--- src/rtl/s7_iserdes_pkg.sv ---
`default_nettype none
// ============================================================================
// s7_iserdes_pkg : training FSM states and default constants for s7_iserdes
// Revision       : 1.0
// ============================================================================
package s7_iserdes_pkg;

  typedef enum logic [2:0] {
    S_IDLE   = 3'd0,
    S_ZERO   = 3'd1,
    S_SCAN   = 3'd2,
    S_CENTER = 3'd3,
    S_SLIP   = 3'd4,
    S_WAIT   = 3'd5,
    S_NEXT   = 3'd6
  } state_t;

  localparam logic [7:0] DEF_PATTERN  = 8'hF0;
  localparam int         DEF_TAP_BITS = 5;
  localparam int         DEF_SETTLE   = 16;

endpackage
`default_nettype wire

--- src/rtl/s7_iserdes_eye_scan.sv ---
`default_nettype none
// ============================================================================
// s7_iserdes_eye_scan : per-tap word stability check and first-window tracker
// Revision            : 1.0
// ============================================================================
module s7_iserdes_eye_scan
  import s7_iserdes_pkg::*;
#(
  parameter int DW       = 8,
  parameter int TAP_BITS = DEF_TAP_BITS,
  parameter int SAMPLES  = 64
) (
  input  logic                clk_i,
  input  logic                rst_i,
  input  logic                start_i,
  input  logic                clear_i,
  input  logic                valid_i,
  input  logic [DW-1:0]       word_i,
  input  logic [TAP_BITS-1:0] tap_i,
  output logic                done_o,
  output logic                good_o,
  output logic                found_o,
  output logic [TAP_BITS-1:0] win_lo_o,
  output logic [TAP_BITS-1:0] win_hi_o
);

  localparam int CW = (SAMPLES > 2) ? $clog2(SAMPLES) : 1;

  logic                active_q;
  logic                have_ref_q;
  logic [DW-1:0]       ref_q;
  logic [CW-1:0]       cnt_q;
  logic                good_q;
  logic                done_q;
  logic                res_q;
  logic                found_q;
  logic [TAP_BITS-1:0] lo_q;
  logic [TAP_BITS-1:0] hi_q;

  logic w_last;
  logic w_tap_good;

  assign w_last     = (cnt_q == CW'(SAMPLES - 2));
  assign w_tap_good = good_q & (word_i == ref_q);

  always_ff @(posedge clk_i or posedge rst_i) begin
    if (rst_i) begin
      active_q   <= 1'b0;
      have_ref_q <= 1'b0;
      ref_q      <= '0;
      cnt_q      <= '0;
      good_q     <= 1'b0;
      done_q     <= 1'b0;
      res_q      <= 1'b0;
      found_q    <= 1'b0;
      lo_q       <= '0;
      hi_q       <= '0;
    end else begin
      done_q <= 1'b0;
      if (start_i) begin
        // The start cycle itself may already carry the reference word.
        active_q   <= 1'b1;
        have_ref_q <= valid_i;
        ref_q      <= word_i;
        cnt_q      <= '0;
        good_q     <= 1'b1;
        if (clear_i) begin
          found_q <= 1'b0;
          lo_q    <= '0;
          hi_q    <= '0;
        end
      end else if (active_q && valid_i) begin
        if (!have_ref_q) begin
          ref_q      <= word_i;
          have_ref_q <= 1'b1;
        end else begin
          good_q <= w_tap_good;
          cnt_q  <= cnt_q + 1'b1;
          if (w_last) begin
            active_q <= 1'b0;
            done_q   <= 1'b1;
            res_q    <= w_tap_good;
            if (w_tap_good) begin
              if (!found_q) lo_q <= tap_i;
              hi_q    <= tap_i;
              found_q <= 1'b1;
            end
          end
        end
      end
    end
  end

  assign done_o   = done_q;
  assign good_o   = res_q;
  assign found_o  = found_q;
  assign win_lo_o = lo_q;
  assign win_hi_o = hi_q;

endmodule
`default_nettype wire

--- src/rtl/s7_iserdes_align.sv ---
`default_nettype none
// ============================================================================
// s7_iserdes_align : per-lane IDELAY eye scan, eye centring and bitslip lock
// Revision         : 1.0
// ============================================================================
module s7_iserdes_align
  import s7_iserdes_pkg::*;
#(
  parameter int             N_LANES  = 8,
  parameter int             DW       = 8,
  parameter logic [DW-1:0]  PATTERN  = DW'(DEF_PATTERN),
  parameter int             TAP_BITS = DEF_TAP_BITS,
  parameter int             SAMPLES  = 64,
  parameter int             SETTLE   = DEF_SETTLE
) (
  input  logic                         sys_clk_i,
  input  logic                         sys_rst_i,
  input  logic                         start_i,
  input  logic                         data_valid_i,
  input  logic [N_LANES*DW-1:0]        data_in_i,
  input  logic [N_LANES*TAP_BITS-1:0]  id_value_i,
  output logic [N_LANES-1:0]           id_inc_o,
  output logic [N_LANES-1:0]           id_dec_o,
  output logic [N_LANES-1:0]           bitslip_o,
  output logic                         busy_o,
  output logic                         done_o,
  output logic [N_LANES-1:0]           locked_o,
  output logic [N_LANES-1:0]           fail_o
);

  localparam int LW = (N_LANES > 1) ? $clog2(N_LANES) : 1;
  localparam int WW = (SETTLE > 1) ? $clog2(SETTLE + 1) : 1;
  localparam int SW = (DW > 1) ? $clog2(DW) : 1;
  localparam logic [TAP_BITS-1:0] TAP_MAX = {TAP_BITS{1'b1}};

  state_t              state_q;
  state_t              ret_q;
  logic [LW-1:0]       lane_q;
  logic [TAP_BITS-1:0] tap_q;
  logic [SW-1:0]       slip_q;
  logic [WW-1:0]       wait_q;
  logic                busy_q;
  logic                done_q;
  logic [N_LANES-1:0]  locked_q;
  logic [N_LANES-1:0]  fail_q;
  logic [N_LANES-1:0]  id_inc_q;
  logic [N_LANES-1:0]  id_dec_q;
  logic [N_LANES-1:0]  bitslip_q;
  logic                scan_start_q;
  logic                win_clr_q;

  logic [DW-1:0]       w_word;
  logic [TAP_BITS-1:0] w_tap;
  logic                es_done;
  logic                es_good;
  logic                es_found;
  logic [TAP_BITS-1:0] es_lo;
  logic [TAP_BITS-1:0] es_hi;
  logic [TAP_BITS:0]   w_mid;
  logic [TAP_BITS:0]   w_cur;

  always_comb begin
    w_word = '0;
    w_tap  = '0;
    for (int k = 0; k < N_LANES; k++) begin
      if (LW'(k) == lane_q) begin
        w_word = data_in_i[k*DW +: DW];
        w_tap  = id_value_i[k*TAP_BITS +: TAP_BITS];
      end
    end
  end

  // Centre is formed one bit wider so win_lo+win_hi cannot wrap.
  assign w_mid = ({1'b0, es_lo} + {1'b0, es_hi}) >> 1;
  assign w_cur = {1'b0, w_tap};

  s7_iserdes_eye_scan #(
    .DW       (DW),
    .TAP_BITS (TAP_BITS),
    .SAMPLES  (SAMPLES)
  ) u_eye_scan (
    .clk_i    (sys_clk_i),
    .rst_i    (sys_rst_i),
    .start_i  (scan_start_q),
    .clear_i  (win_clr_q),
    .valid_i  (data_valid_i),
    .word_i   (w_word),
    .tap_i    (tap_q),
    .done_o   (es_done),
    .good_o   (es_good),
    .found_o  (es_found),
    .win_lo_o (es_lo),
    .win_hi_o (es_hi)
  );

  always_ff @(posedge sys_clk_i or posedge sys_rst_i) begin
    if (sys_rst_i) begin
      state_q      <= S_IDLE;
      ret_q        <= S_IDLE;
      lane_q       <= '0;
      tap_q        <= '0;
      slip_q       <= '0;
      wait_q       <= '0;
      busy_q       <= 1'b0;
      done_q       <= 1'b0;
      locked_q     <= '0;
      fail_q       <= '0;
      id_inc_q     <= '0;
      id_dec_q     <= '0;
      bitslip_q    <= '0;
      scan_start_q <= 1'b0;
      win_clr_q    <= 1'b0;
    end else begin
      id_inc_q     <= '0;
      id_dec_q     <= '0;
      bitslip_q    <= '0;
      done_q       <= 1'b0;
      scan_start_q <= 1'b0;
      win_clr_q    <= 1'b0;
      wait_q       <= '0;
      case (state_q)
        S_IDLE: begin
          if (start_i) begin
            locked_q <= '0;
            fail_q   <= '0;
            busy_q   <= 1'b1;
            lane_q   <= '0;
            state_q  <= S_ZERO;
          end
        end
        S_ZERO: begin
          if (w_tap != '0) begin
            id_dec_q[lane_q] <= 1'b1;
            ret_q            <= S_ZERO;
            state_q          <= S_WAIT;
          end else begin
            tap_q        <= '0;
            scan_start_q <= 1'b1;
            win_clr_q    <= 1'b1;
            state_q      <= S_SCAN;
          end
        end
        S_SCAN: begin
          if (es_done) begin
            if (!es_good && es_found) begin
              state_q <= S_CENTER;
            end else if (tap_q != TAP_MAX) begin
              id_inc_q[lane_q] <= 1'b1;
              tap_q            <= tap_q + 1'b1;
              ret_q            <= S_SCAN;
              state_q          <= S_WAIT;
            end else begin
              state_q <= S_CENTER;
            end
          end
        end
        S_CENTER: begin
          if (!es_found) begin
            fail_q[lane_q] <= 1'b1;
            state_q        <= S_NEXT;
          end else if (w_cur > w_mid) begin
            id_dec_q[lane_q] <= 1'b1;
            ret_q            <= S_CENTER;
            state_q          <= S_WAIT;
          end else if (w_cur < w_mid) begin
            id_inc_q[lane_q] <= 1'b1;
            ret_q            <= S_CENTER;
            state_q          <= S_WAIT;
          end else begin
            slip_q  <= '0;
            state_q <= S_SLIP;
          end
        end
        S_SLIP: begin
          if (data_valid_i) begin
            if (w_word == PATTERN) begin
              locked_q[lane_q] <= 1'b1;
              state_q          <= S_NEXT;
            end else if (slip_q != SW'(DW - 1)) begin
              bitslip_q[lane_q] <= 1'b1;
              slip_q            <= slip_q + 1'b1;
              ret_q             <= S_SLIP;
              state_q           <= S_WAIT;
            end else begin
              fail_q[lane_q] <= 1'b1;
              state_q        <= S_NEXT;
            end
          end
        end
        S_WAIT: begin
          // The pulse cycle is the first of the SETTLE wait cycles.
          if (wait_q == WW'(SETTLE - 1)) begin
            state_q <= ret_q;
            if (ret_q == S_SCAN) scan_start_q <= 1'b1;
          end else begin
            wait_q <= wait_q + 1'b1;
          end
        end
        S_NEXT: begin
          if (lane_q == LW'(N_LANES - 1)) begin
            done_q  <= 1'b1;
            busy_q  <= 1'b0;
            state_q <= S_IDLE;
          end else begin
            lane_q  <= lane_q + 1'b1;
            state_q <= S_ZERO;
          end
        end
        default: state_q <= S_IDLE;
      endcase
    end
  end

  assign id_inc_o  = id_inc_q;
  assign id_dec_o  = id_dec_q;
  assign bitslip_o = bitslip_q;
  assign busy_o    = busy_q;
  assign done_o    = done_q;
  assign locked_o  = locked_q;
  assign fail_o    = fail_q;

endmodule
`default_nettype wire
--- config.mk ---
export PLATFORM = ihp-sg13g2
export DESIGN_NAME = s7_iserdes_align
export DESIGN_NICKNAME = d
export VERILOG_FILES = /design/src/rtl/s7_iserdes_pkg.sv /design/src/rtl/s7_iserdes_eye_scan.sv /design/src/rtl/s7_iserdes_align.sv
export SDC_FILE = /design/constraint.sdc
export NUM_CORES = 1
export LEC_CHECK = 0
export ABC_CLOCK_PERIOD_IN_PS = 7500
export BUFFER_PORTS_ARGS = -buffer_cell sg13g2_buf_4
export CAP_MARGIN = 30
export CORE_AREA = 18 18 172 137
export DETAILED_ROUTE_END_ITERATION = 6
export DIE_AREA = 0 0 190 155
export GPL_ROUTABILITY_DRIVEN = 1
export PLACE_DENSITY = 0.87
export SLEW_MARGIN = 20
export SYNTH_ARGS = -nofsm -noshare
export SYNTH_HDL_FRONTEND = slang
export SYNTH_SLANG_ARGS = --single-unit
--- constraint.sdc ---
create_clock -name sys_clk_i -period 7.5 [get_ports sys_clk_i]
set_input_delay 1.875 -clock sys_clk_i [delete_from_list [all_inputs] [get_ports sys_clk_i]]
set_output_delay 1.875 -clock sys_clk_i [all_outputs]
set_load 0.05 [all_outputs]
# [Yosys cells after proc, flatten, opt, wreduce, memory -nomap -nowiden]
# Cells that the tools add are included.
[word_totals] ff_bits=96 output_inout_bits=42 word_cells=244
[op_classes] n_addsub=6 magnitude_cmp=4 n_eq_ne=43 mux=131 n_bitwise=4 reduce_logical=31
[op_table] cell="two-way mux 8 bit" n=31
[op_table] cell="two-way mux 5 bit" n=26
[op_table] cell="two-way mux 3 bit" n=25
[op_table] cell="one-hot mux 8 bit (2 select lines)" n=3
[op_table] cell="!= test 2 bit (second input constant)" n=18
[op_table] cell="two-way mux 1 bit" n=31
[op_table] cell="one-hot mux 8 bit (3 select lines)" n=1
[op_table] cell="one-hot mux 3 bit (7 select lines)" n=1
[op_table] cell="two-way mux 6 bit" n=3
[op_table] cell="bitwise OR 8 bit" n=2
[op_table] cell="nonzero test 2 bit" n=8
[op_table] cell="== test 3 bit (first input constant)" n=4
[op_table] cell="== test 3 bit (second input constant)" n=4
[op_table] cell="one-hot mux 3 bit (2 select lines)" n=2
[op_table] cell="one-hot mux 3 bit (4 select lines)" n=1
[op_table] cell="AND reduction 4 bit" n=3
[op_table] cell="AND reduction 6 bit" n=2
[op_table] cell="adder 5 x 1 -> 5 bit (second input constant)" n=2
[op_table] cell="one-hot mux 5 bit (2 select lines)" n=1
[op_table] cell="AND reduction 10 bit" n=1
[op_table] cell="AND reduction 5 bit" n=2
[op_table] cell="== test 3 x 2 -> 1 bit (second input constant)" n=3
[op_table] cell="AND reduction 3 bit" n=3
[op_table] cell="== test 8 bit" n=1
[op_table] cell="29 further kinds" n=41

# [Longest topological paths before layout]
# Gate-level depths: netlist of the first run.
[depth] ltp_word=16 depth_mapped=13

# [By module]
# Synthesis of the first run repeated with hierarchy kept, for this count alone.
[unflattened] hier_cells=632 hier_area_um2=10624.7
[modules_own_cells] module="s7_iserdes_align" n_inst=1 cells_per_inst=490 area_per_inst_um2=7995.7 seq_area_each_um2=3233.3
[modules_own_cells] module="s7_iserdes_eye_scan" n_inst=1 cells_per_inst=142 area_per_inst_um2=2629.1 seq_area_each_um2=1469.7

# [Worst setup path after synthesis of the first run]
# OpenSTA, ideal clock, no wires.
[synth_path] path_type="input -> register" from="input port id_value_i[19]" to="register ret_q[0]" arrival_ns=3.115 t_required_ns=7.378 slack_ns=4.264 cell_stages=9 n_path_buf=1 cell_sequence="mux2_1 > mux2_1 > a221oi_1 > buf_2 > mux2_1 > or3_1 > a21o_1 > o21ai_1 > mux2_1"
[synth_between] elab_chain_cells=9
[synth_lines] element="start, declared" line_no="s7_iserdes_align.sv:21" rtl="input logic [N_LANES*TAP_BITS-1:0] id_value_i,"
[synth_lines] element="two-way mux 5 bit (*) (5 in a row)" line_no="s7_iserdes_align.sv:66" rtl="if (LW'(k) == lane_q) begin"
[synth_lines] element="greater-than comparator 5 bit" line_no="s7_iserdes_align.sv:161" rtl="end else if (w_cur > w_mid) begin"
[synth_lines] element="two-way mux 3 bit" line_no="s7_iserdes_align.sv:161"
[synth_lines] element="two-way mux 3 bit" line_no="s7_iserdes_align.sv:158" rtl="if (!es_found) begin"
[synth_lines] element="one-hot mux 3 bit (4 select lines)" line_no="s7_iserdes_align.sv:121" rtl="case (state_q)"
[synth_lines] element="end signal, assigned" line_no="s7_iserdes_align.sv:134" rtl="ret_q <= S_ZERO;"
[synth_lines] element="end signal, assigned" line_no="s7_iserdes_align.sv:163" rtl="ret_q <= S_CENTER;"
[synth_lines] element="end signal, assigned" line_no="s7_iserdes_align.sv:167" rtl="ret_q <= S_CENTER;"
[synth_lines] element="end, declared" line_no="s7_iserdes_align.sv:37" rtl="state_t ret_q;"
# Every way passes the cells marked *; elsewhere a longest branch is shown, timed or not. The select of a mux whose other input is x is not followed.
# A chain may end at the register's enable or synchronous reset.

# [Worst setup path after layout of the first run]
[layout_path] from="input port id_value_i[39]" to="register tap_q[3]"
[layout_between] elab_chain_cells=4
[layout_lines] element="two-way mux 5 bit" line_no="s7_iserdes_align.sv:66"
[layout_lines] element="nonzero test 5 bit" line_no="s7_iserdes_align.sv:132" rtl="if (w_tap != '0) begin"
[layout_lines] element="!= test 2 bit (no source line)"
[layout_lines] element="AND reduction 5 bit (no source line)"
[layout_lines] element="end signal, assigned" line_no="s7_iserdes_align.sv:149" rtl="tap_q <= tap_q + 1'b1;"
[layout_lines] element="end, declared" line_no="s7_iserdes_align.sv:39" rtl="logic [TAP_BITS-1:0] tap_q;"
# Every way passes these cells.

==> impl_summary.txt, run 1 <==
----------------------------------------------------
[Floorplanning]
  Floorplan row count ... 31
  Full die area ... between 20000 and 30000 sq um
  Placeable core region ... approximately 18000 sq um
  I/O Pins ... 150
  Tapcells ... 0
  Die Y ... about 160 microns
  Die extent in x ... approximately 190 microns
  Effective utilization at floorplan ... 0.581

[Place]
  HPWL after DPL ... roughly 19000 microns
  # placed instances ... between 700 and 800
  Weighted congestion at the end of routability-driven global placement ... approximately 0.62
  Post-DP Area ... ~12000 sq um
  Count of buffers from port buffering ... 149

[Outcome]
  Result of the run ... finished with violations
  Violated checks ... max-fanout violations

[STA]
  Worst clock skew ... slightly below 10 ps
  Slew HR ... 0.782
  Number of max-fanout violations in the final report ... 1
  RSZ-0062 raised after global routing ... no
  Max Clk Rate ... 290 MHz
  Final worst path period need ... ~3400 ps
  Final Hold Violating Endpoints ... 0
  Setup violators final ... 0
  Post-route clock period utilization ... 0.459
  Setup TNS after final layout ... 0 ps
  Pins over their slew limit ... 0
  Least-Margin Pin Slew ... approximately 550 ps
  Worst hold margin ... 282 ps

[Route]
  Number of iterations in the first detailed-routing pass ... 5
  Drt drc ... 0
  Post-detailed-routing wire length ... 23400 microns
  WL/cell ... between 20 and 30 microns
  Antenna Nets Post-Route ... 0
  Vias per std cell ... ~6.5
  Initial drt markers ... ~370
  DR vias ... between 5000 and 6000
  Metal2 Wirelength ... between 10000 and 15000 microns
  Metal3 wire len ... about 11000 microns
  Metal4 wire len ... 977 microns

[GRT]
  First-pass GRT wire length ... approximately 37000 microns
  Initial antenna violation count ... 0
  Via count of the first global-routing pass ... between 5000 and 6000
  Remaining Overflow, GRT ... 0
  Pin count of the biggest net entering global routing ... 17
  Total Routing Usage GR ... 0.110

[Synthesis]
  Mapped cell area ... 10500 sq um
  Yosys cell types ... 36
  Sequential area share after synthesis ... 0.450
  Syn Inst Count ... 628
  Total nets after synthesis ... ~740
  #FFs+latches synth ... 96
  Top flip-flop cell by instance count after synthesis ... sg13g2_dfrbpq_1
  Synth warnings ... 1
  Average cell area after synthesis ... roughly 17 sq um

[Finish]
  Fillers ... roughly 770
  Ratio of cells with drive above 1 in the final layout ... 0.215
  Most common cell after layout, fill and taps aside ... sg13g2_buf_4
  Antenna Cells ... 0
  NumNets Final ... roughly 910
  Commonest cells after routing, fill and taps aside ... sg13g2_buf_4, sg13g2_dfrbpq_1, sg13g2_nand2_1, sg13g2_nor2_1, sg13g2_o21ai_1
  Number of standard cells in the layout, taps in and fillers out ... between 700 and 800
  Post-route standard cell area excluding fillers ... 13200 sq um
  Area overhead of the layout relative to synthesis ... 25.8%

[Flow run]
  Max-capacitance violation count ... 0

[Power]
  Peak supply drop ... between 0.003 and 0.004 V
  Power density over cell area ... 159 nW/um^2
  Overall power ... 0.00209 W
  Reported leakage power ... approximately 420 nW

[Critical path]
  Critical path's top delay family ... compound AO/OA/AOI/OAI gates
  Signal arrival time at the worst endpoint ... roughly 3600 ps
  Series of cell instances along the critical path ... buf_4 > mux2_1 > mux2_1 > a221oi_1 > nand4_1 > nor3_2 > o21ai_1 > a21o_1 > a21o_1
  Setup CP Type ... in2reg
  Biggest fanout along the worst timing path ... 8
  Kind of launch point of the worst setup path ... input port
  Cell with the largest stage delay on the worst path ... sg13g2_a221oi_1
  Type of destination of the critical path ... flop
  Delay of the slowest cell on the worst path ... ~470 ps
  Required time of the worst setup path ... ~7700 ps
  Worst path buffer plus inverter count ... 1

[Clock tree]
  Post-CTS Resized ... 0
  TritonCTS clock tree ... built
  Cell at the root of the clock tree ... sg13g2_buf_8
  Worst skew pair latency ... ~300 ps
  H-Tree Depth ... 4
  Max Root-Sink Buffers ... 2
  Count of hold-fix buffers inserted at cts ... 0
  CTS sink count ... 96
  CTS Buf Count ... 17
  Number of buffers added for setup after CTS ... 0
  Clock-pin slew on the worst setup and hold paths ... ~30 ps

[Worst hold path]
  Hold WC Path Type ... reg2reg

----------------------------------------------------
-- logic make-up (layout without fill, tap and decap cells) --
group / after synthesis / after routing / synth area share
AOI/OAI and AO/OA: 124 / 124 / 0.120
xor gates and xnor gates: 22 / 22 / 0.0305
buffers and inverters: 73 / 241 / 0.0690
DFF: 96 / 96 / 0.450
muxes: 52 / 52 / 0.113
and+or+nand+nor: 261 / 261 / 0.217
-- sequential cells by signal, summed over array words and instances, names as in the netlist, 5 cells and up --
| signal | cells |
|---|---|
| bitslip_o | 8 |
| tap_q | 5 |
| locked_o | 8 |
| u_eye_scan.win_lo_o | 5 |
| id_dec_o | 8 |
| u_eye_scan.cnt_q | 6 |
| fail_o | 8 |
| u_eye_scan.win_hi_o | 5 |
| u_eye_scan.ref_q | 8 |
| wait_q | 5 |
| id_inc_o | 8 |
-- through the flow --
stage                util  setup slack [ps]
finish              0.731              4060
detailed placement  0.689              3800
global placement    0.689              3870
CTS                 0.731              4100
floorplan               -              3760
global route        0.731              3930
-- power by group --
part	internal, W	switching, W
Combinational	0.000323	0.000396
Clock	0.000319	0.000146
Sequential	0.000839	0.0000659
-- worst paths after layout --
kind | startpoint | endpoint | slack [ps] | cells after the start
setup / recovery | id_value_i[39] | tap_q[3]$_DFFE_PP0P_ | 4060 | 9
hold / removal | wait_q[4]$_DFF_PP0_ | wait_q[4]$_DFF_PP0_ | 280 | 1
setup reg to reg | lane_q[2]$_DFFE_PP0P_ | u_eye_scan.win_hi_o[3]$_DFFE_PP0P_ | 4710 | 14
hold reg to reg | wait_q[4]$_DFF_PP0_ | wait_q[4]$_DFF_PP0_ | 280 | 1
max in group asynchronous | sys_rst_i | state_q[1]$_DFFE_PP0P_ | 4830 | 5
min in group asynchronous | sys_rst_i | u_eye_scan.ref_q[2]$_DFFE_PP0P_ | 1910 | 2
-- layer usage --
metal   part of all wire  global-route usage  up-vias
Metal1                 -                   -     2604
Metal2              0.48               0.264     2394
Metal3              0.48               0.183      167
Metal4             0.042             0.00139        4
Metal5            0.0014                   0        -
-- worst reg2reg max path, stage delays in order, from the launching register on --
cell and delay [ps]:
sg13g2_dfrbpq_1 210, sg13g2_buf_1 160, sg13g2_buf_1 160, sg13g2_buf_1 200
sg13g2_buf_1 240, sg13g2_mux2_1 210, sg13g2_mux4_1 220, sg13g2_a21oi_1 170
sg13g2_xnor2_1 100, sg13g2_nor4_1 250, sg13g2_and3_1 250, sg13g2_buf_1 150
sg13g2_buf_1 190, sg13g2_nand2_1 100, sg13g2_o21ai_1 60
-- layout make-up --
class | count | area, sq um | share of cell area
timing repair buffer | 198 | 2520 | 0.191
multi-input combinational | 459 | 5040 | 0.383
clock buffer | 17 | 749 | 0.0570
inverter | 26 | 149 | 0.0113
sequential | 96 | 4700 | 0.357
-- cell usage after synthesis (7+ instances only) --
library cell | instances | area share
sg13g2_a22oi_1 | 15 | 0.016
sg13g2_nor2b_1 | 24 | 0.021
sg13g2_nor2_1 | 53 | 0.037
sg13g2_nand2b_1 | 11 | 0.0095
sg13g2_nand4_1 | 7 | 0.0073
sg13g2_and2_1 | 20 | 0.017
sg13g2_mux2_1 | 40 | 0.069
sg13g2_nand2_1 | 70 | 0.049
sg13g2_xor2_1 | 9 | 0.012
sg13g2_and3_1 | 7 | 0.0085
sg13g2_a21oi_1 | 31 | 0.027
sg13g2_a21o_1 | 15 | 0.018
sg13g2_xnor2_1 | 13 | 0.018
sg13g2_o21ai_1 | 53 | 0.046
sg13g2_or2_1 | 7 | 0.0061
sg13g2_buf_1 | 29 | 0.020
sg13g2_nor3_1 | 11 | 0.0095
sg13g2_a221oi_1 | 10 | 0.014
sg13g2_mux4_1 | 12 | 0.044
sg13g2_inv_1 | 24 | 0.012
sg13g2_nand3_1 | 29 | 0.025
sg13g2_dfrbpq_1 | 96 | 0.45
(Power assumes the default switching activity.)
==> run 2, diff against run 1 <==
- ABC_AREA: unset -> 1
- ABC_CLOCK_PERIOD_IN_PS: 7500 -> 3590
- CORE_AREA: 18 18 172 137 -> 18 18 176 140
- DIE_AREA: 0 0 190 155 -> 0 0 194 158
- PLACE_DENSITY: 0.87 -> 0.81
- clock period: 7.5 -> 3.59 ns (I/O delays scaled with it)
==> run 2 against run 1 <==
  * The flow still finishes with violations (max-fanout violations)
  * Hold slack worse by 15 ps
  * Sequential share of layout area up 0.88 points
  * Synthesized area decreased by 3.6%
  * Clock skew is 8.0 ps higher
  * Combinational power increased by 110%
  * Clock power up 110%
  * Global-route usage shrank 0.16 points
  * Wire length up 4.4%
  * Largest cell class is now flip-flops and latches
==> impl_summary.txt, run 2 <==
----------------------------------------------------
[Clock tree]
  TritonCTS clock tree ... built
  CTS Buf Count ... 17 (unchanged)
  Worst skew pair latency ... 300 ps (about the same)
  Number of buffers added for setup after CTS ... 0 (unchanged)
  H-Tree Depth ... 4 (unchanged)
  Post-CTS Resized ... 0 (unchanged)
  CTS sink count ... 96 (unchanged)
  Count of hold-fix buffers inserted at cts ... 0 (unchanged)
  Max Root-Sink Buffers ... 2 (unchanged)
  Cell at the root of the clock tree ... sg13g2_buf_8
  Clock-pin slew on the worst setup and hold paths ... 30 ps (about the same)

[Route]
  Vias per std cell ... 6.03 (-7.2%)
  Metal4 wire len ... 1020 microns (+4.0%)
  Antenna Nets Post-Route ... 0 (unchanged)
  WL/cell ... 27.0 microns (-8.1%)
  Initial drt markers ... 302 (-17%)
  Metal2 Wirelength ... 12800 microns (+14%)
  Number of iterations in the first detailed-routing pass ... 4 (-1)
  Metal3 wire len ... 10600 microns (-5.3%)
  Post-detailed-routing wire length ... 24400 microns (+4.4%)
  Drt drc ... 0 (unchanged)
  DR vias ... 5448 (+5.4%)

[STA]
  Slew HR ... 0.836 (+0.0543)
  Max Clk Rate ... between 300 and 400 MHz
  Pins over their slew limit ... 0 (unchanged)
  Final worst-path setup slack ... 1060 ps (-2990 ps)
  Worst hold margin ... 266 ps (-15.1 ps)
  Final worst path period need ... approximately 2500 ps
  Worst clock skew ... 17.7 ps (+8.05 ps)
  Final Hold Violating Endpoints ... 0 (unchanged)
  Setup TNS after final layout ... 0 ps (unchanged)
  Setup violators final ... 0 (unchanged)
  Post-route clock period utilization ... 0.703
  Least-Margin Pin Slew ... 411 ps (-136 ps)
  RSZ-0062 raised after global routing ... no
  Number of max-fanout violations in the final report ... 1 (unchanged)

[Synthesis]
  Sequential area share after synthesis ... 0.466 (+0.0166)
  Leading cell type by number of instances after synthesis ... sg13g2_nand2_1
  #FFs+latches synth ... 96 (unchanged)
  Cell taking the most area after synthesis ... sg13g2_dfrbpq_1
  Largest cells by area after synthesis ... sg13g2_dfrbpq_1, sg13g2_nand2_1, sg13g2_nor2_1, sg13g2_a21oi_1, sg13g2_o21ai_1
  Synth warnings ... 1 (unchanged)
  Total nets after synthesis ... 836 (+14%)
  Portion of synthesized cell area occupied by the leading cell type ... 0.466 (+0.0166)
  Yosys cell types ... 32 (-11%)
  Top flip-flop cell by instance count after synthesis ... sg13g2_dfrbpq_1
  Most common library cells after synthesis ... sg13g2_nand2_1, sg13g2_nor2_1, sg13g2_dfrbpq_1, sg13g2_inv_1, sg13g2_a21oi_1
  Mapped cell area ... 10100 sq um (-3.6%)
  Syn Inst Count ... 728 (+16%)
  Average cell area after synthesis ... 13.9 sq um (-17%)

[Outcome]
  Violated checks ... max-fanout violations
  Result of the run ... finished with violations

[Place]
  HPWL after DPL ... 19900 microns (+4.4%)
  Count of buffers from port buffering ... 149 (unchanged)
  Weighted congestion at the end of routability-driven global placement ... 0.549 (-11%)
  # placed instances ... 887 (+14%)
  Pre-CTS setup slack ... 967 ps (-2830 ps)

[Critical path]
  Required time of the worst setup path ... 3760 ps (-3920 ps)
  Kind of launch point of the worst setup path ... flop
  Type of destination of the critical path ... flop
  Signal arrival time at the worst endpoint ... 2690 ps (-930 ps)
  Setup CP Type ... reg2reg
  Biggest fanout along the worst timing path ... 8 (unchanged)

[Flow run]
  Max-capacitance violation count ... 0 (unchanged)

[Floorplanning]
  I/O Pins ... 150 (unchanged)
  Tapcells ... 0 (unchanged)
  Floorplan row count ... 32 (+3.2%)
  Die Y ... 158 microns (+1.9%)
  Placeable core region ... 19000 sq um (+5.8%)
  Effective utilization at floorplan ... 0.530 (-0.0515)
  Die extent in x ... 194 microns (+2.1%)
  Full die area ... 30700 sq um (+4.1%)

[GRT]
  Remaining Overflow, GRT ... 0 (unchanged)
  Via count of the first global-routing pass ... 5320 (-3.2%)
  First-pass GRT wire length ... 37200 microns (+0.33%)
  Total Routing Usage GR ... 0.108 (-0.00162)
  Pin count of the biggest net entering global routing ... 17 (unchanged)
  Initial antenna violation count ... 0 (unchanged)

[Finish]
  Area overhead of the layout relative to synthesis ... 27.3%
  NumNets Final ... 1014 (+12%)
  Commonest cells after routing, fill and taps aside ... sg13g2_buf_4, sg13g2_nand2_1, sg13g2_nor2_1, sg13g2_dfrbpq_1, sg13g2_inv_1
  Most common cell after layout, fill and taps aside ... sg13g2_buf_4
  Antenna Cells ... 0 (unchanged)
  Ratio of cells with drive above 1 in the final layout ... 0.240 (+0.0252)
  Number of standard cells in the layout, taps in and fillers out ... 904 (+14%)

[Power]
  Power density over cell area ... 342 nW/um^2 (+120%)
  Peak supply drop ... 0.00771 V (+150%)
  Reported leakage power ... 487 nW (+17%)

[Worst hold path]
  Hold WC Path Type ... reg2reg

----------------------------------------------------
[run 2: changes by cell type after synthesis, sizes merged, moves of 13 or more]
cell,change
mux2,-40
nor2,+58
nand2,+94
a21oi,+28
a21o,-13
buf,-25
and2,-15
inv,+65
[run 2: final timing paths]
kind,slack [ps],from,endpoint,cells after the start
max,1060,lane_q[0]$_DFFE_PP0P_,u_eye_scan.win_lo_o[1]$_DFFE_PP0P_,19
min,270,wait_q[0]$_DFF_PP0_,wait_q[0]$_DFF_PP0_,1
max reg2reg,1060,lane_q[0]$_DFFE_PP0P_,u_eye_scan.win_lo_o[1]$_DFFE_PP0P_,19
min reg2reg,270,wait_q[0]$_DFF_PP0_,wait_q[0]$_DFF_PP0_,1
max in group asynchronous,1960,sys_rst_i,id_dec_o[1]$_DFF_PP0_,5
min in group asynchronous,880,sys_rst_i,u_eye_scan.win_hi_o[2]$_DFFE_PP0P_,2
[run 2: cells by family (layout without fill, tap and decap cells)]
logic type | Yosys count | in the layout | synth area share
AND/OR/NAND/NOR | 384 | 384 | 0.314
AO/OA/AOI/OAI | 127 | 127 | 0.118
buffers and inverters | 113 | 289 | 0.0910
flip-flops | 96 | 96 | 0.466
XOR/XNOR | 8 | 8 | 0.0115
[run 2: routing by layer]
layer,share of wire,global-route usage
Metal2,0.52,0.272
Metal3,0.43,0.170
Metal4,0.042,0.00192
Metal5,0,0
[run 2: through the flow]
stage / power (W) / utilization / instance area (sq um)
2_1_floorplan: 0.00300 / - / 10100
3_3_place_gp: 0.00334 / 0.635 / 12100
3_5_place_dp: 0.00338 / 0.635 / 12100
4_1_cts: 0.00437 / 0.674 / 12800
5_1_grt: 0.00460 / 0.674 / 12800
6_report: 0.00439 / 0.674 / 12800
[run 2: power by group]
group	switching [W]	total [W]	internal, W
Combinational	0.000990	0.00150	0.000511
Sequential	0.000119	0.00191	0.00179
Clock	0.000312	0.000979	0.000666
Total	0.00142	0.00439	0.00297
[run 2: final cells by class]
type | instances | area (sq um)
flip-flops and latches | 96 | 4700
multi-input cells | 519 | 4470
repair buffers | 181 | 2400
inverters | 91 | 526
fillers | 930 | 6200
clock buffers | 17 | 749
[run 2: critical path: stages (launching register included)]
cell and delay, ps:
sg13g2_dfrbpq_1 320, sg13g2_nor2_2 100, sg13g2_nand2_2 90, sg13g2_buf_1 250
sg13g2_inv_2 160, sg13g2_nand2_1 60, sg13g2_o21ai_1 50, sg13g2_nor2_1 80
sg13g2_nand2_1 140, sg13g2_nand2_1 60, sg13g2_nand2_1 70, sg13g2_nor2_1 70
sg13g2_nand2_1 80, sg13g2_nor2_2 70, sg13g2_nand3_1 160, sg13g2_nand2_2 100
sg13g2_buf_1 150, sg13g2_buf_1 200, sg13g2_nand3_1 110, sg13g2_nand2_1 60
==> run 3, diff against run 2 <==
- ABC_AREA: 1 -> 0
- ABC_CLOCK_PERIOD_IN_PS: 3590 -> 2200
- CORE_AREA: 18 18 176 140 -> 18 18 187 148
- DIE_AREA: 0 0 194 158 -> 0 0 205 166
- PLACE_DENSITY: 0.81 -> 0.77
- clock period: 3.59 -> 2.2 ns (I/O delays scaled with it)
==> run 3 against run 2 <==
  * The flow still finishes with violations (max-fanout violations)
  * Total power rose by 65%
  * Maximum frequency increased by 24%
  * Design area up 4.4%
  * Via count decreased by 6.3%
  * Global-route usage decreased by 1.5 points
  * Cell count fell by 9.5%
  * Clock-buffer cell count unchanged
  * Die area is 11% higher
  * Critical endpoint is now ret_q[0]$_DFFE_PP0P_
  * Combinational power increased by 71%
  * Wire length down 3.9%
==> impl_summary.txt, run 3 (same netlist as run 1, synthesis figures left out) <==
----------------------------------------------------
[STA]
  Setup violators final ... 0 (unchanged)
  Pins over their slew limit ... 0 (unchanged)
  Post-route clock period utilization ... 0.923 (+0.220)
  Least-Margin Pin Slew ... 435 ps (+24.7 ps)
  Worst clock skew ... 16.6 ps (-1.11 ps)
  Setup TNS after final layout ... 0 ps (unchanged)
  Number of max-fanout violations in the final report ... 1 (unchanged)
  RSZ-0062 raised after global routing ... no
  Max Clk Rate ... 493 MHz (+24%)
  Slew HR ... 0.826 (-0.00984)
  Final Hold Violating Endpoints ... 0 (unchanged)
  Final worst path period need ... 2030 ps (-495 ps)

[Route]
  Antenna Nets Post-Route ... 0 (unchanged)
  Number of iterations in the first detailed-routing pass ... 4 (unchanged)
  Initial drt markers ... 225 (-25%)
  Metal4 wire len ... 585 microns (-42%)
  Metal3 wire len ... 11100 microns (+4.7%)
  Uppermost routed layer ... Metal5
  Vias per std cell ... 6.24 (+3.6%)
  Metal2 Wirelength ... 11800 microns (-7.9%)
  DR vias ... 5107 (-6.3%)
  Post-detailed-routing wire length ... 23400 microns (-3.9%)
  WL/cell ... 28.7 microns (+6.2%)
  Drt drc ... 0 (unchanged)

[Place]
  Count of buffers from port buffering ... 149 (unchanged)
  HPWL after DPL ... 19000 microns (-4.4%)
  Weighted congestion at the end of routability-driven global placement ... 0.606 (+10%)

[Worst hold path]
  Hold WC Path Type ... reg2reg
  Startpoint of the tightest hold check path ... wait_q[4]$_DFF_PP0_
  Worst hold path depth ... 1 (unchanged)
  Worst Hold End ... wait_q[4]$_DFF_PP0_

[Clock tree]
  CTS sink count ... 96 (unchanged)
  Max Root-Sink Buffers ... 2 (unchanged)
  CTS Buf Count ... 17 (unchanged)
  Cell at the root of the clock tree ... sg13g2_buf_8
  Clock-pin slew on the worst setup and hold paths ... 30 ps (about the same)
  TritonCTS clock tree ... built
  Worst skew pair latency ... 300 ps (about the same)
  Count of hold-fix buffers inserted at cts ... 0 (unchanged)
  H-Tree Depth ... 4 (unchanged)

[GRT]
  First-pass GRT wire length ... 36700 microns (-1.5%)
  Total Routing Usage GR ... 0.0927 (-0.0152)
  Initial antenna violation count ... 0 (unchanged)
  Via count of the first global-routing pass ... 5418 (+1.8%)
  Remaining Overflow, GRT ... 0 (unchanged)
  Pin count of the biggest net entering global routing ... 17 (unchanged)

[Finish]
  Fillers ... 1071 (+15%)
  Commonest cells after routing, fill and taps aside ... sg13g2_buf_4, sg13g2_dfrbpq_1, sg13g2_nand2_1, sg13g2_buf_1
  Area overhead of the layout relative to synthesis ... 28.1%
  Most common cell after layout, fill and taps aside ... sg13g2_buf_4
  Antenna Cells ... 0 (unchanged)
  Ratio of cells with drive above 1 in the final layout ... 0.235 (-0.00533)
  NumNets Final ... 928 (-8.5%)

[Power]
  Comb pwr share ... 0.355 (+0.013)
  Cell-internal power ... 0.00514 W (+73%)
  Net switching component of the power ... 0.00212 W (+49%)
  Switching share of total power ... 0.292 (-0.0318)
  Clk pwr share ... 0.221 (-0.002)
  Overall power ... 0.00726 W (+65%)
  Sequential share of power ... 0.424 (-0.011)
  Power density over cell area ... 542 nW/um^2 (+59%)
  Peak supply drop ... 0.0165 V (+110%)
  Reported leakage power ... 627 nW (+29%)

[Floorplanning]
  Floorplan row count ... 34 (+6.3%)
  Die Y ... 166 microns (+5.1%)
  Effective utilization at floorplan ... 0.483 (-0.0466)
  Placeable core region ... 21700 sq um (+14%)
  I/O Pins ... 150 (unchanged)
  Die extent in x ... 205 microns (+5.7%)
  Tapcells ... 0 (unchanged)
  Full die area ... 34000 sq um (+11%)

[Critical path]
  Setup CP Type ... reg2reg
  Biggest fanout along the worst timing path ... 8 (unchanged)
  Kind of launch point of the worst setup path ... flop
  Setup slack on the worst flop-to-flop path ... 170 ps (-900 ps)
  Reg2reg start ... lane_q[0]$_DFFE_PP0P_
  Type of destination of the critical path ... flop
  Worst Reg2Reg Path Length in Cells ... 11 (-8)
  Crit Reg-Reg Endpoint ... ret_q[0]$_DFFE_PP0P_
  Required time of the worst setup path ... 2370 ps (-1390 ps)
  Signal arrival time at the worst endpoint ... 2200 ps (-490 ps)

[Outcome]
  Result of the run ... finished with violations
  Violated checks ... max-fanout violations

[Flow run]
  Max-capacitance violation count ... 0 (unchanged)

----------------------------------------------------
run 3: cell types whose count changed in the layout (fill, tap and decap cells not counted), sizes merged, moves of 12 or more:
cell   previous run  this run
buf             198       237
inv              91        26
nor2            111        53
a21o              2        15
mux4              0        12
a21oi            59        31
mux2              0        40
nand2           164        70
and2              5        20
run 3: how the worst max path moves through the flow:
stage / endpoint / depth (start not counted) / slack, ps / start
finish: ret_q[0]$_DFFE_PP0P_ / 11 / 170 / lane_q[0]$_DFFE_PP0P_
global route: id_inc_o[2]$_DFF_PP0_ / 10 / 10 / lane_q[0]$_DFFE_PP0P_
CTS: fail_o[4]$_DFFE_PP0P_ / 11 / 80 / lane_q[1]$_DFFE_PP0P_
detailed placement: tap_q[3]$_DFFE_PP0P_ / 9 / 20 / id_value_i[39]
global placement: u_eye_scan.win_lo_o[4]$_DFFE_PP0P_ / 10 / 80 / data_in_i[8]
floorplan: ret_q[0]$_DFFE_PP0P_ / 9 / 290 / id_value_i[19]
run 3: repair_timing:
action | CTS | global route
endpoints found under the setup margin | 0 | 48
resized for setup | 0 | 7
setup buffers | 0 | 2
run 3: final cells by class:
type                    count  area, sq um  area share
inverters                  26          151      0.0112
repair buffers            220         2730       0.204
multi-input cells         459         5070       0.378
flip-flops and latches     96         4700       0.351
clock buffers              17          749      0.0559
run 3: metal layers:
layer | up-vias | global-route usage
Metal5 | - | 0
Metal3 | 132 | 0.156
Metal4 | 2 | 0.000778
Metal1 | 2648 | -
Metal2 | 2325 | 0.221
run 3: power by group through the flow:
| stage | Clock (W) | Combinational, W | Sequential [W] |
|---|---|---|---|
| 2_1_floorplan | 0 | 0.00186 | 0.00314 |
| 3_3_place_gp | 0 | 0.00242 | 0.00309 |
| 3_5_place_dp | 0 | 0.00250 | 0.00309 |
| 4_1_cts | 0.00162 | 0.00251 | 0.00308 |
| 5_1_grt | 0.00168 | 0.00279 | 0.00312 |
| 6_report | 0.00160 | 0.00257 | 0.00308 |
run 3: through the flow:
stage                     area, sq um  utilization  setup slack, ps  cells  hold slack [ps]
after detailed placement        12600        0.582             15.5    799              272
after CTS                       13400        0.617             79.7    816              281
final                           13400        0.619              170    818              275
after global placement          12600        0.582             77.6    799              268
after floorplan                 10500            -              289    628              257
after global routing            13400        0.619             14.5    818              292
run 3: worst max-delay path: stages (launching register included):
cell and delay [ps]:
sg13g2_dfrbpq_1 250, sg13g2_buf_2 170, sg13g2_mux2_1 180, sg13g2_mux2_1 110, sg13g2_a221oi_1 130, sg13g2_buf_2 120, sg13g2_buf_1 80, sg13g2_mux2_1 150
sg13g2_or3_1 140, sg13g2_a21o_1 160, sg13g2_o21ai_1 190, sg13g2_mux2_1 200
